File: config.mk
export PLATFORM = ihp-sg13g2
export DESIGN_NAME = id_ex_stage
export DESIGN_NICKNAME = d
export VERILOG_FILES = /design/src/rtl/cpu_pkg.sv /design/src/rtl/alu_ctrl_dec.sv /design/src/rtl/id_ex_stage.sv
export SDC_FILE = /design/constraint.sdc
export NUM_CORES = 1
export LEC_CHECK = 0
export BUFFER_PORTS_ARGS = -buffer_cell sg13g2_buf_2
export CORE_MARGIN = 20
export CORE_UTILIZATION = 51
export CTS_CLUSTER_DIAMETER = 30
export DETAILED_ROUTE_END_ITERATION = 7
export PLACE_DENSITY = 0.88
export SLEW_MARGIN = 20
export SYNTH_ARGS = -nofsm -noshare
export SYNTH_HDL_FRONTEND = slang
export SYNTH_SLANG_ARGS = --single-unit
File: constraint.sdc
create_clock -name clk_i -period 2.99 [get_ports clk_i]
set_input_delay 0.299 -clock clk_i [delete_from_list [all_inputs] [get_ports clk_i]]
set_output_delay 0.299 -clock clk_i [all_outputs]
set_load 0.01 [all_outputs]
File: src/rtl/cpu_pkg.sv
// cpu_pkg: shared ALU-control codes, decoder encodings and small helpers for the pipeline stages.
package cpu_pkg;

    typedef enum logic [2:0] {
        ALU_ADD = 3'd0,
        ALU_SUB = 3'd1,
        ALU_MUL = 3'd2,
        ALU_AND = 3'd3,
        ALU_OR  = 3'd4,
        ALU_NOP = 3'd5
    } alu_ctrl_e;

    localparam logic [1:0] AOP_ADD   = 2'b00;
    localparam logic [1:0] AOP_SUB   = 2'b01;
    localparam logic [1:0] AOP_RTYPE = 2'b10;
    localparam logic [1:0] AOP_OR    = 2'b11;

    localparam logic [5:0] FN_ADD = 6'b100000;
    localparam logic [5:0] FN_SUB = 6'b100010;
    localparam logic [5:0] FN_MUL = 6'b011000;
    localparam logic [5:0] FN_AND = 6'b100100;
    localparam logic [5:0] FN_OR  = 6'b100101;

    typedef struct packed {
        logic        valid;
        logic        reg_write;
        logic        mem_read;
        logic        mem_write;
        logic        mem_to_reg;
        logic        alu_src;
        logic [2:0]  alu_ctrl;
        logic [4:0]  wr_addr;
        logic [4:0]  rs_addr;
        logic [4:0]  rt_addr;
        logic [31:0] rs_data;
        logic [31:0] rt_data;
        logic [31:0] imm;
    } id_ex_t;

    function automatic logic [31:0] sext16(input logic [15:0] v);
        return {{16{v[15]}}, v};
    endfunction

    // r0 is hard-wired zero, so a write to it never forwards.
    function automatic logic fwd_hit(input logic we, input logic [4:0] rd, input logic [4:0] idx);
        return we && rd != 5'd0 && rd == idx;
    endfunction

endpackage

File: src/rtl/alu_ctrl_dec.sv
// alu_ctrl_dec: maps the main-decoder ALU class and R-type funct onto the 3-bit ALU control code.
module alu_ctrl_dec
    import cpu_pkg::*;
(
    input  logic [1:0] alu_op_i,
    input  logic [5:0] funct_i,
    output logic [2:0] alu_ctrl_o
);
    always_comb begin
        alu_ctrl_o = alu_op_i == AOP_ADD ? ALU_ADD :
                     alu_op_i == AOP_SUB ? ALU_SUB :
                     alu_op_i == AOP_OR  ? ALU_OR  :
                     funct_i  == FN_ADD  ? ALU_ADD :
                     funct_i  == FN_SUB  ? ALU_SUB :
                     funct_i  == FN_MUL  ? ALU_MUL :
                     funct_i  == FN_AND  ? ALU_AND :
                     funct_i  == FN_OR   ? ALU_OR  : ALU_NOP;
    end
endmodule

File: src/rtl/id_ex_stage.sv
// id_ex_stage: ID/EX register with ALU-control decode, operand forwarding and load-use detection.
// Forwarding muxes and the stall refresh exist only when ID_EX_FORWARD_EN is defined.
module id_ex_stage
    import cpu_pkg::*;
(
    input  logic        clk_i,
    input  logic        rst_i,
    input  logic        stall_i,
    input  logic        flush_i,
    input  logic        valid_i,
    input  logic [31:0] rs_data_i,
    input  logic [31:0] rt_data_i,
    input  logic [15:0] imm_i,
    input  logic [4:0]  rs_addr_i,
    input  logic [4:0]  rt_addr_i,
    input  logic [4:0]  rd_addr_i,
    input  logic [5:0]  funct_i,
    input  logic [1:0]  alu_op_i,
    input  logic        alu_src_i,
    input  logic        reg_dst_i,
    input  logic        reg_write_i,
    input  logic        mem_read_i,
    input  logic        mem_write_i,
    input  logic        mem_to_reg_i,
    input  logic        exmem_reg_write_i,
    input  logic [4:0]  exmem_rd_i,
    input  logic [31:0] exmem_data_i,
    input  logic        memwb_reg_write_i,
    input  logic [4:0]  memwb_rd_i,
    input  logic [31:0] memwb_data_i,
    output logic [31:0] data1_o,
    output logic [31:0] data2_o,
    output logic [2:0]  alu_ctrl_o,
    output logic [31:0] store_data_o,
    output logic [4:0]  wr_addr_o,
    output logic        reg_write_o,
    output logic        mem_read_o,
    output logic        mem_write_o,
    output logic        mem_to_reg_o,
    output logic        valid_o,
    output logic        load_use_o
);
    id_ex_t      ex, nxt;
    logic [2:0]  dec_ctrl;
    logic [31:0] rs_fwd, rt_fwd;

    alu_ctrl_dec u_dec (
        .alu_op_i   (alu_op_i),
        .funct_i    (funct_i),
        .alu_ctrl_o (dec_ctrl)
    );

    // A bubble from ID (valid_i=0) must not write or touch memory.
    always_comb begin
        nxt            = '0;
        nxt.valid      = valid_i;
        nxt.reg_write  = valid_i & reg_write_i;
        nxt.mem_read   = valid_i & mem_read_i;
        nxt.mem_write  = valid_i & mem_write_i;
        nxt.mem_to_reg = valid_i & mem_to_reg_i;
        nxt.alu_src    = alu_src_i;
        nxt.alu_ctrl   = dec_ctrl;
        nxt.wr_addr    = reg_dst_i ? rd_addr_i : rt_addr_i;
        nxt.rs_addr    = rs_addr_i;
        nxt.rt_addr    = rt_addr_i;
        nxt.rs_data    = rs_data_i;
        nxt.rt_data    = rt_data_i;
        nxt.imm        = sext16(imm_i);
    end

    always_ff @(posedge clk_i or posedge rst_i) begin
        if (rst_i) ex <= '0;
        else if (flush_i) ex <= '0;
        else if (!stall_i) ex <= nxt;
`ifdef ID_EX_FORWARD_EN
        // A writer retiring during the stall would otherwise leave a stale held operand.
        else begin
            if (fwd_hit(memwb_reg_write_i, memwb_rd_i, ex.rs_addr)) ex.rs_data <= memwb_data_i;
            if (fwd_hit(memwb_reg_write_i, memwb_rd_i, ex.rt_addr)) ex.rt_data <= memwb_data_i;
        end
`endif
    end

`ifdef ID_EX_FORWARD_EN
    always_comb begin
        rs_fwd = fwd_hit(exmem_reg_write_i, exmem_rd_i, ex.rs_addr) ? exmem_data_i :
                 fwd_hit(memwb_reg_write_i, memwb_rd_i, ex.rs_addr) ? memwb_data_i : ex.rs_data;
        rt_fwd = fwd_hit(exmem_reg_write_i, exmem_rd_i, ex.rt_addr) ? exmem_data_i :
                 fwd_hit(memwb_reg_write_i, memwb_rd_i, ex.rt_addr) ? memwb_data_i : ex.rt_data;
    end
`else
    logic unused_fwd;
    assign unused_fwd = ^{exmem_reg_write_i, exmem_rd_i, exmem_data_i, memwb_reg_write_i,
                          memwb_rd_i, memwb_data_i, ex.rs_addr, ex.rt_addr};
    assign rs_fwd = ex.rs_data;
    assign rt_fwd = ex.rt_data;
`endif

    assign data1_o      = rs_fwd;
    assign data2_o      = ex.alu_src ? ex.imm : rt_fwd;
    assign store_data_o = rt_fwd;
    assign alu_ctrl_o   = ex.alu_ctrl;
    assign wr_addr_o    = ex.wr_addr;
    assign reg_write_o  = ex.reg_write;
    assign mem_read_o   = ex.mem_read;
    assign mem_write_o  = ex.mem_write;
    assign mem_to_reg_o = ex.mem_to_reg;
    assign valid_o      = ex.valid;
    assign load_use_o   = ex.valid & ex.mem_read & (ex.wr_addr != 5'd0) &
                          (ex.wr_addr == rs_addr_i || ex.wr_addr == rt_addr_i);
endmodule

-- Word-level counts from Yosys, hierarchy flattened
Index checks and enable logic that the tools add are counted.
- logic and storage cells: 43
- bits of input ports: 190
- flip-flop bits (word level): 110
- output and inout bits: 110
- reductions and logical operators: 3
- multiplexer cells: 12
- bitwise operators: 7
- equality and inequality tests: 10
- operators with widths (kind ; count):
    2-to-1 mux 120 bit ; 2
    2-to-1 mux 32 bit ; 1
    equality test 6 bit (second input constant) ; 4
    2-to-1 mux 3 bit ; 7
    equality test 5 bit ; 2
    AND 1 bit ; 7
    equality test 6 x 5 -> 1 bit (second input constant) ; 1
    2-to-1 mux 5 bit ; 1
    nonzero test 5 bit ; 1
    equality test 2 x 1 -> 1 bit (second input constant) ; 1
    equality test 2 bit (second input constant) ; 1
    logical NOT 2 bit ; 1
    != test 2 x 1 -> 1 bit (second input constant) ; 1
    logical OR 1 bit ; 1
    2-to-1 mux 1 bit ; 1

-- Longest topological paths before layout
Gate-level depths: netlist (run 1).
- depth in word-level cells: 11
- mapped depth: 6

-- By module
A second synthesis (run 1) with hierarchy kept.
- cell total of the unflattened synthesis: 580
- area, all modules: 8966.8 um2
- modules (own cells, without submodules) (module ; cells each ; times used ; area an instance (um2)):
    id_ex_stage ; 560 ; 1 ; 8759.9
    alu_ctrl_dec ; 20 ; 1 ; 206.8

-- Least setup slack after synthesis (run 1)
No wires, ideal clock.
- kind: input port to output port
- from: input port rs_addr_i[0]
- to: output port load_use_o
- data required time: 2.691 ns
- slack: 2.009 ns
- stages: 4
- arrival time: 0.682 ns
- cell sequence: xor2_1 nor3_1 nand3_1 a21oi_1
- longest elaborated chain between the ends: 3
- RTL lines (what ; line ; RTL):
    start, declared ; id_ex_stage.sv:14 ; input logic [4:0] rs_addr_i,
    equality test 5 bit ; id_ex_stage.sv:110 ; (ex.wr_addr == rs_addr_i || ex.wr_addr == rt_addr_i);
    logical OR 1 bit ; id_ex_stage.sv:110 ;
    AND 1 bit ; id_ex_stage.sv:109 ; assign load_use_o = ex.valid & ex.mem_read & (ex.wr_addr != 5'd0) &
    end, declared ; id_ex_stage.sv:41 ; output logic load_use_o
No other way between the ends.

-- Worst setup path in the final report (run 1)
- from: register ex[114] in the netlist's numbering
- to: output port data2_o[14]
- longest elaborated chain between the ends: 1
- RTL lines (what ; line ; RTL):
    start, declared ; id_ex_stage.sv:43 ; id_ex_t ex, nxt;
    start signal, assigned ; id_ex_stage.sv:74 ; else if (!stall_i) ex <= nxt;
    2-to-1 mux 32 bit ; id_ex_stage.sv:100 ; assign data2_o = ex.alu_src ? ex.imm : rt_fwd;
    end, declared ; id_ex_stage.sv:32 ; output logic [31:0] data2_o,
No other way between the ends.

==> results of run 1 <==
==> cells by family after synthesis <==
logic type      after synthesis  synth area share
flops                        94            0.5059
compound gates              115            0.1158
buf+inv                     133            0.1471
simple gates                207            0.1738
xor+xnor                     11           0.01754
mux                          20           0.03986
==> report_power, final <==
part           internal (W)  switching, W  total (W)
registers           0.00177     0.0000291    0.00180
clock network      0.000405      0.000307   0.000712
logic              0.000135      0.000155   0.000291
==> Yosys cell counts (all sizes together), types with 2 or more instances <==
library cell and number:
nor3 4, nand2 180, nor2 5, and2 2, buf 110, nor4 2
xor2 6, nand4 2, a21oi 95, o21ai 17, inv 23, dfrbpq 94
xnor2 5, nand2b 2, mux2 20, nand3 8
==> registers in the layout, indices dropped and copies added (netlist names) <==
signal,cells
valid_o,1
reg_write_o,1
data1_o,32
mem_read_o,1
ex,17
wr_addr_o,5
alu_ctrl_o,3
mem_to_reg_o,1
store_data_o,32
mem_write_o,1
==> final cells by class <==
type,instances,area [um^2]
Clock buffer,17,391.9
Clock inverter,2,10.89
Fill cell,905,6350
Inverter,23,137.9
Multi-Input combinational cell,353,3159
Sequential cell,94,4605
Timing Repair Buffer,288,2495
==> through the flow <==
| stage | worst slack [ns] | power, W |
|---|---|---|
| floorplan | 0.8616 | 0.002000 |
| global placement | 1.408 | 0.002097 |
| detailed placement | 1.366 | 0.002111 |
| CTS | 1.270 | 0.002823 |
| global route | 1.184 | 0.002901 |
| finish | 1.308 | 0.002805 |
==> per-layer routing <==
metal / track usage / wire length, um
Metal5: 0 / 0
Metal3: 0.1476 / 9604
Metal4: 0 / 537
Metal2: 0.2359 / 11190
==> worst max path at each step <==
| stage | end | slack [ns] | cells after the start |
|---|---|---|---|
| detailed placement | data1_o[12]$_DFFE_PP0P_ | 1.37 | 8 |
| CTS | data2_o[14] | 1.27 | 4 |
| finish | data2_o[14] | 1.31 | 4 |
| global route | data2_o[14] | 1.18 | 4 |
| floorplan | alu_ctrl_o[0]$_DFFE_PP0P_ | 0.86 | 1 |
| global placement | data1_o[14]$_DFFE_PP0P_ | 1.41 | 8 |
==> critical path: cells and delay by family, from the launching register on <==
kind | cells | cell delay, ns
muxes | 1 | 0.23
buffers and inverters | 3 | 0.56
DFF | 1 | 0.26
==> qor.json, run 1 <==
{
  "worst_pin_slew_ns": 0.2380,
  "rsz0062_at_grt": "no",
  "initial_core_util": 0.5308,
  "final.setup.tns_ns": 0,
  "ys.flop_type": "sg13g2_dfrbpq_1",
  "critical_path_arrival_ns": 1.38,
  "post-route-drc-count": 0,
  "worstRegToRegCells": 3,
  "post_route_cells_drive_above_1_share": 0.3153,
  "grt_usage": 0.09336,
  "report.final.slew_viol_count": 0,
  "antenna_diode_count": 0,
  "routed_vias_inst": 5.703,
  "critPathMaxFanout": 8,
  "syn_area_cell_um2": 15.69,
  "cellLeakagePower_nw": 461.2,
  "num_io_pins": 300,
  "timing.hold.worst.class": "input pin to flip-flop",
  "post-cts-setup-buffer-count": 0,
  "routed_wire_length_per_instance_um": 27.45,
  "grt_start_max_net_pins": 17,
  "synth.lib_cells_used.distinct": 30,
  "final_net_count": 967,
  "ir_worst_vdd_mv": 4.503,
  "ctsLongestPathBuffers": 2,
  "clock_insertion_delay_at_the_later_pin_of_the_skew_report_ns": 0.32,
  "holdPathEnd": "ex[114]$_DFFE_PP0P_",
  "placeableCoreArea_um2": 17150,
  "status": "finished with violations",
  "endpoint_of_the_most_critical_register_to_register_path": "alu_ctrl_o[2]$_DFFE_PP0P_",
  "powerDensity_nw_per_um2": 259.7,
  "whs_path_depth": 2,
  "post_synth_main_area_contributors": "sg13g2_dfrbpq_1, sg13g2_nand2_1, sg13g2_a21oi_1",
  "mappedNetlistNets": 770,
  "cpMaxStageDelayCell": "sg13g2_dfrbpq_1",
  "layout.cells.non_filler": 777,
  "max_slew_margin": 0.9051,
  "timing.rr.start": "alu_ctrl_o[2]$_DFFE_PP0P_",
  "die_w_um": 173.6,
  "timing.critical_path.mode_cell": "sg13g2_buf_1",
  "placed_cells_incl_taps": 758,
  "crit_type": "flip-flop to output pin",
  "drt.antenna.violating_nets": 0,
  "pre_antenna_drt_iters": 4,
  "globalplace.congestion": 0.6285,
  "first_pass_grt_wire_length_um": 32280,
  "yosysTopAreaCellShare": 0.5059,
  "area_growth_pct": 18.64,
  "finish.utilization": 0.6297,
  "synth.cell_area_um2": 9103,
  "drv_fanout": 1,
  "hp-start": "flush_i",
  "cp.required_ns": 2.69,
  "critical_path.endpoint_type": "output pin",
  "gate_count_after_technology_mapping": 580,
  "sequential_cell_area_fraction_in_the_yosys_report": 0.5059,
  "clk_root_buffer_cell": "sg13g2_buf_4",
  "max_freq_mhz": 594.4,
  "placed_cell_area_um2": 10400,
  "post-route-period-util": 0.5627,
  "clock_pin_slew_on_the_worst_setup_and_hold_paths_ns": 0.03,
  "final_cell_mix": "sg13g2_buf_2, sg13g2_nand2_1, sg13g2_a21oi_1",
  "worst_path_largest_cell_delay_ns": 0.26,
  "regToRegSetupSlack_ns": 2.45,
  "routed_wirelength_um": 21330,
  "cts_htree_levels": 4,
  "die_area_um2": 30140,
  "finalInstanceArea_um2": 10800,
  "grt_pass1_vias": 4549,
  "cell_chain_critical_path": "buf_1 -> buf_1 -> mux2_1 -> buf_2",
  "cp-startpoint": "ex[114]$_DFFE_PP0P_",
  "antenna_found_initial": 0,
  "drv_cap": 0,
  "cts_tree": "done",
  "failing_checks": "max-fanout violations",
  "numPortBuffers": 223,
  "layout_commonest_cell": "sg13g2_buf_2",
  "floorplan.tapcells": 0,
  "setup_violations": 0,
  "first_iter_violations": 184,
  "timing.critical_path.from_type": "flip-flop",
  "floorplan.rows": 34,
  "finalWorstPathRequiredPeriod_ns": 1.682,
  "final.setup_skew_ns": 0,
  "globalRouteOverflowTotal": 0,
  "worst_hold_margin_ns": 0.1380,
  "number_of_flip_flops_and_latches_in_the_synthesized_netlist": 94,
  "postCtsHoldBufs": 0,
  "final_hold_viol_count": 0,
  "synth_top_cell_by_area": "sg13g2_dfrbpq_1",
  "clock_sinks": 94,
  "die_height_um": 173.6,
  "inserted_clock_buffers": 17,
  "cts_resized": 0,
  "dpl.hpwl_um": 17780,
  "yosys_warns": 1,
  "dr_total_vias": 4431
}
Note: power is estimated with default switching activity, not from simulation.
==> run 2, diff against run 1 <==
--- a/config.mk
+++ b/config.mk
@@ -7,10 +7,10 @@
 export LEC_CHECK = 0
 export BUFFER_PORTS_ARGS = -buffer_cell sg13g2_buf_2
 export CORE_MARGIN = 20
-export CORE_UTILIZATION = 51
+export CORE_UTILIZATION = 47
 export CTS_CLUSTER_DIAMETER = 30
 export DETAILED_ROUTE_END_ITERATION = 7
-export PLACE_DENSITY = 0.88
+export PLACE_DENSITY = 0.82
 export SLEW_MARGIN = 20
 export SYNTH_ARGS = -nofsm -noshare
 export SYNTH_HDL_FRONTEND = slang
==> constraint.sdc (replaced) <==
create_clock -name clk_i -period 1.65 [get_ports clk_i]
set_input_delay 0.165 -clock clk_i [delete_from_list [all_inputs] [get_ports clk_i]]
set_output_delay 0.165 -clock clk_i [all_outputs]
set_load 0.01 [all_outputs]
==> run 2 against run 1 <==
The run still ends with max-fanout violations unresolved. First-iteration DRC count is 41% higher. Die area is 6.5% higher. Critical path depth stayed put. Global-route usage is 0.39 points lower. Final cell count is 0.90% higher.
==> qor.json, run 2 (synthesis results as in run 1) <==
{
  "finalInstanceArea_um2": 11220,
  "failing_checks": "max-fanout violations",
  "hp-start": "rt_data_i[26]",
  "placed_cells_incl_taps": 765,
  "multi_input_area_um2": 3159,
  "worst_path_largest_cell_delay_ns": 0.33,
  "clk_root_buffer_cell": "sg13g2_buf_8",
  "layout.filler_cells": 1006,
  "die_height_um": 179.2,
  "timing.critical_path.max_delay_family": "buffers and inverters",
  "critical_path_arrival_ns": 1.23,
  "timing.hold.worst.class": "input pin to flip-flop",
  "drv_fanout": 1,
  "final_cell_mix": "sg13g2_buf_2, sg13g2_nand2_1, sg13g2_a21oi_1",
  "antenna_diode_count": 0,
  "dr_total_vias": 4417,
  "rsz0062_at_grt": "no",
  "post-route-period-util": 0.8478,
  "layout.cells.non_filler": 784,
  "cp_bufs_invs": 3,
  "drt.antenna.violating_nets": 0,
  "detailroute.wirelength.metal4_um": 387,
  "placed_cell_area_um2": 10460,
  "status": "finished with violations",
  "cp.required_ns": 1.48,
  "floorplan.tapcells": 0,
  "floorplan.rows": 36,
  "report.final.slew_viol_count": 0,
  "numPortBuffers": 223,
  "postCtsHoldBufs": 0,
  "antenna_found_initial": 0,
  "finalWorstPathRequiredPeriod_ns": 1.399,
  "grt_start_max_net_pins": 17,
  "die_area_um2": 32100,
  "routed_wire_length_per_instance_um": 27.68,
  "first_pass_grt_wire_length_um": 32170,
  "metal3_length_um": 9596,
  "ctsLongestPathBuffers": 2,
  "cell_chain_critical_path": "buf_1 -> buf_1 -> o21ai_1 -> buf_2",
  "clock_pin_slew_on_the_worst_setup_and_hold_paths_ns": 0.03,
  "critPathMaxFanout": 8,
  "ir_worst_vdd_mv": 10.43,
  "post_route_cells_drive_above_1_share": 0.3189,
  "routed_vias_inst": 5.634,
  "drv_cap": 0,
  "post-route-drc-count": 0,
  "report.power.total_w": 0.005915,
  "initial_core_util": 0.4822,
  "crit_type": "flip-flop to output pin",
  "cts_tree": "done",
  "max_slew_margin": 0.8996,
  "routed_wirelength_um": 21700,
  "first_iter_violations": 260,
  "routedLengthmetal2_um": 11720,
  "grt_usage": 0.08951,
  "clock_sinks": 94,
  "final_net_count": 974,
  "max_freq_mhz": 714.8,
  "setup_violations": 0,
  "globalRouteOverflowTotal": 0,
  "post-cts-setup-buffer-count": 0,
  "placeableCoreArea_um2": 18880,
  "worst_hold_margin_ns": 0.04860,
  "inserted_clock_buffers": 17,
  "num_io_pins": 300,
  "cp-startpoint": "ex[114]$_DFFE_PP0P_",
  "clock_insertion_delay_at_the_later_pin_of_the_skew_report_ns": 0.29,
  "timing.critical_path.mode_cell": "sg13g2_buf_1",
  "powerDensity_nw_per_um2": 527.3,
  "cpMaxStageDelayCell": "sg13g2_dfrbpq_1",
  "final_hold_viol_count": 0,
  "cts_htree_levels": 4,
  "final.setup.tns_ns": 0,
  "sequential_cell_area_um2": 4605,
  "area_growth_pct": 23.22,
  "layout_commonest_cell": "sg13g2_buf_2",
  "grt_pass1_vias": 4599,
  "final.setup_skew_ns": 0,
  "cts_resized": 0,
  "cellLeakagePower_nw": 556.5,
  "pre_antenna_drt_iters": 4,
  "timing.critical_path.from_type": "flip-flop",
  "worst_pin_slew_ns": 0.2518,
  "die_w_um": 179.2,
  "dpl.hpwl_um": 18220,
  "timing.rr.start": "ex[114]$_DFFE_PP0P_",
  "critical_path.endpoint_type": "output pin",
  "globalplace.congestion": 0.5882
}
[run 2: metrics by stage]
stage	setup WS [ns]	util
CTS	0.2094	0.5942
detailed placement	0.5048	0.5539
global route	0.1189	0.5942
finish	0.2511	0.5942
global placement	0.5446	0.5539
floorplan	0.4562	-
[run 2: cell type report]
cell class | instances | area share
sequential | 94 | 0.4105
multi-input combinational | 353 | 0.2816
timing repair buffer | 295 | 0.2276
clock buffer | 17 | 0.06681
inverter | 23 | 0.01246
clock inverter | 2 | 0.0009706
[run 2: path summary, 6_finish.rpt]
path / to / slack, ns / depth (start not counted)
worst max register to register: ex[114]$_DFFE_PP0P_ / 1.03 / 2
worst min-delay path: store_data_o[26]$_DFFE_PP0P_ / 0.05 / 3
worst min register to register: ex[0]$_DFFE_PP0P_ / 0.29 / 2
worst max-delay path: data2_o[16] / 0.25 / 4
max in group asynchronous: store_data_o[17]$_DFFE_PP0P_ / 0.98 / 4
min in group asynchronous: store_data_o[31]$_DFFE_PP0P_ / 0.17 / 2
[run 2: tightest hold or removal path: stages]
cell	delay [ns]
sg13g2_buf_2	0.06
sg13g2_nand2_1	0.03
sg13g2_a21oi_1	0.05
[run 2: power breakdown]
group / switching, W / internal (W) / total (W)
combinational: 0.000284 / 0.000249 / 0.000533
sequential: 0.0000526 / 0.00322 / 0.00327
clock: 0.000658 / 0.00145 / 0.00211
total: 0.000995 / 0.00492 / 0.00591
[run 2: routing by layer]
layer	share of wire	up-vias	global-route usage
Metal4	0.018	0	0
Metal1	-	2286	-
Metal3	0.44	84	0.1393
Metal5	0	-	0
Metal2	0.54	2047	0.2288
==> run 3, diff against run 2 <==
--- a/config.mk
+++ b/config.mk
@@ -7,10 +7,10 @@
 export LEC_CHECK = 0
 export BUFFER_PORTS_ARGS = -buffer_cell sg13g2_buf_2
 export CORE_MARGIN = 20
-export CORE_UTILIZATION = 47
+export CORE_UTILIZATION = 43
 export CTS_CLUSTER_DIAMETER = 30
 export DETAILED_ROUTE_END_ITERATION = 7
-export PLACE_DENSITY = 0.82
+export PLACE_DENSITY = 0.79
 export SLEW_MARGIN = 20
 export SYNTH_ARGS = -nofsm -noshare
 export SYNTH_HDL_FRONTEND = slang
==> constraint.sdc (replaced) <==
create_clock -name clk_i -period 1.1 [get_ports clk_i]
set_input_delay 0.11 -clock clk_i [delete_from_list [all_inputs] [get_ports clk_i]]
set_output_delay 0.11 -clock clk_i [all_outputs]
set_load 0.01 [all_outputs]
==> run 3 against run 2 <==
The flow still finishes with violations (max-fanout violations). Sequential share of layout area shrank 5.1 points. Global-route usage grew 0.38 points. Setup slack lost 0.23 ns. Clock skew is the same. Die area grew 7.2%. Critical path depth grew 1. Hold slack lost 0.037 ns. Utilization grew 3.9 points. Sequential power grew 50%.
==> qor.json, run 3 (synthesis results as in run 1) <==
{
  "status": "finished with violations",
  "failing_checks": "max-fanout violations",
  "area_growth_pct": 40.96,
  "dpl.hpwl_um": 17740,
  "grt_start_max_net_pins": 17,
  "finalWorstPathRequiredPeriod_ns": 1.079,
  "setup_violations": 0,
  "timing.hold.worst.class": "input pin to flip-flop",
  "routed_vias_inst": 5.506,
  "globalRouteOverflowTotal": 0,
  "gr-usage-metal2": 0.2503,
  "first_pass_grt_wire_length_um": 35970,
  "finalInstanceArea_um2": 12830,
  "first_iter_violations": 258,
  "seq_power_share": 0.537,
  "placed_cell_area_um2": 10650,
  "psw_w": 0.001565,
  "floorplan.tapcells": 0,
  "final_cell_mix": "sg13g2_buf_2, sg13g2_nand2_1, sg13g2_a21oi_1",
  "grt_pass1_vias": 5019,
  "critPathMaxFanout": 4,
  "num_io_pins": 300,
  "pwr-share-comb": 0.114,
  "grt_usage": 0.09330,
  "grt_util_metal3": 0.1356,
  "globalRoute.busiestLayer": "Metal2",
  "routed_wire_length_per_instance_um": 27.80,
  "clock_sinks": 94,
  "sequential_cell_area_um2": 4614,
  "drv_cap": 0,
  "drt.antenna.violating_nets": 0,
  "clkPwrFrac": 0.349,
  "switching_share": 0.1712,
  "multi_input_area_um2": 3173,
  "critical_path_arrival_ns": 0.97,
  "cts_tree": "done",
  "clock_pin_slew_on_the_worst_setup_and_hold_paths_ns": 0.03,
  "die_area_um2": 34410,
  "ir_worst_vdd_mv": 17.84,
  "final_net_count": 1067,
  "initial_core_util": 0.4490,
  "cp.required_ns": 0.99,
  "pre_antenna_drt_iters": 4,
  "routed_wirelength_um": 24380,
  "die_height_um": 185.5,
  "gr-usage-metal4": 0.0006583,
  "worst_hold_margin_ns": 0.01207,
  "final.setup.tns_ns": 0,
  "antenna_diode_count": 0,
  "floorplan.rows": 37,
  "layout_commonest_cell": "sg13g2_buf_2",
  "final.setup_skew_ns": 0,
  "globalplace.congestion": 0.5563,
  "clock_insertion_delay_at_the_later_pin_of_the_skew_report_ns": 0.29,
  "max_freq_mhz": 926.5,
  "final_hold_viol_count": 0,
  "drv_fanout": 1,
  "rsz0062_at_grt": "yes",
  "post-route-drc-count": 0,
  "max_slew_margin": 0.9032,
  "report.final.slew_viol_count": 0,
  "cts_htree_levels": 4,
  "post-route-period-util": 0.9812,
  "timing.critical_path.from_type": "flip-flop",
  "inserted_clock_buffers": 17,
  "ctsLongestPathBuffers": 2,
  "placeableCoreArea_um2": 20270,
  "internal_power_w": 0.007577,
  "critical_path.endpoint_type": "output pin",
  "numPortBuffers": 223,
  "layout.filler_cells": 969,
  "cellLeakagePower_nw": 586.2,
  "antenna_found_initial": 0,
  "powerDensity_nw_per_um2": 712.5,
  "post_route_cells_drive_above_1_share": 0.3204,
  "crit_type": "flip-flop to output pin",
  "clk_root_buffer_cell": "sg13g2_buf_8",
  "worst_pin_slew_ns": 0.2427,
  "die_w_um": 185.5,
  "dr_total_vias": 4829
}
[run 3: cell count changes in the layout (fill, tap and decap cells not counted), sizes merged]
cell	previous run	this run
dlygate4sd3	0	77
buf	312	328
[run 3: power groups by stage]
| stage | combinational [W] | clock (W) | sequential [W] |
|---|---|---|---|
| floorplan | 0.000505 | 0 | 0.00491 |
| global placement | 0.000816 | 0 | 0.00494 |
| detailed placement | 0.000829 | 0 | 0.00494 |
| CTS | 0.00101 | 0.00325 | 0.00491 |
| global route | 0.00113 | 0.00338 | 0.00492 |
| finish | 0.00104 | 0.00319 | 0.00491 |
[run 3: layout make-up]
cell class,count,area share
clock inverter,2,0.0008484
timing repair buffer,388,0.3227
inverter,23,0.01117
clock buffer,17,0.05840
multi-input combinational,353,0.2473
sequential,94,0.3596
[run 3: per-layer routing]
layer   vias up  wire length [um]
Metal5        -                 0
Metal4        0               581
Metal3      122              9895
Metal2     2230             13900
Metal1     2477                 -
[run 3: final timing paths]
| kind | from | endpoint | slack [ns] | depth (start not counted) |
|---|---|---|---|---|
| setup / recovery | wr_addr_o[0]$_DFFE_PP0P_ | load_use_o | 0.02 | 5 |
| hold / removal | rt_data_i[28] | store_data_o[28]$_DFFE_PP0P_ | 0.01 | 3 |
| min in group asynchronous | rst_i | store_data_o[21]$_DFFE_PP0P_ | 0.05 | 2 |
| hold reg to reg | data1_o[25]$_DFFE_PP0P_ | data1_o[25]$_DFFE_PP0P_ | 0.29 | 2 |
| setup reg to reg | ex[114]$_DFFE_PP0P_ | ex[114]$_DFFE_PP0P_ | 0.44 | 4 |
| max in group asynchronous | rst_i | data1_o[29]$_DFFE_PP0P_ | 0.51 | 5 |
[run 3: critical path, cell delays in order, from the launching register on]
cell and delay, ns:
sg13g2_dfrbpq_2 0.20, sg13g2_xor2_1 0.11, sg13g2_nor3_2 0.10, sg13g2_nand3_1 0.09
sg13g2_a21oi_1 0.09, sg13g2_buf_2 0.10
[run 3: timing repair]
action,4_1_cts,5_1_grt
pin swaps,6,6
setup endpoints to repair,23,24
hold buffers,77,0
gates resized for setup,7,7
endpoints found under the hold margin,77,0
setup buffers,5,5
[run 3: metrics by stage]
stage                     power, W  std cells  setup slack, ns  utilization
final                     0.009142        877          0.02063       0.6329
after global routing      0.009433        877          -0.1006       0.6329
after CTS                 0.009173        872        -0.008221       0.6273
after detailed placement  0.005773        771           0.1436       0.5251
after global placement    0.005756        770           0.1767       0.5247
after floorplan           0.005419        580           0.3821            -
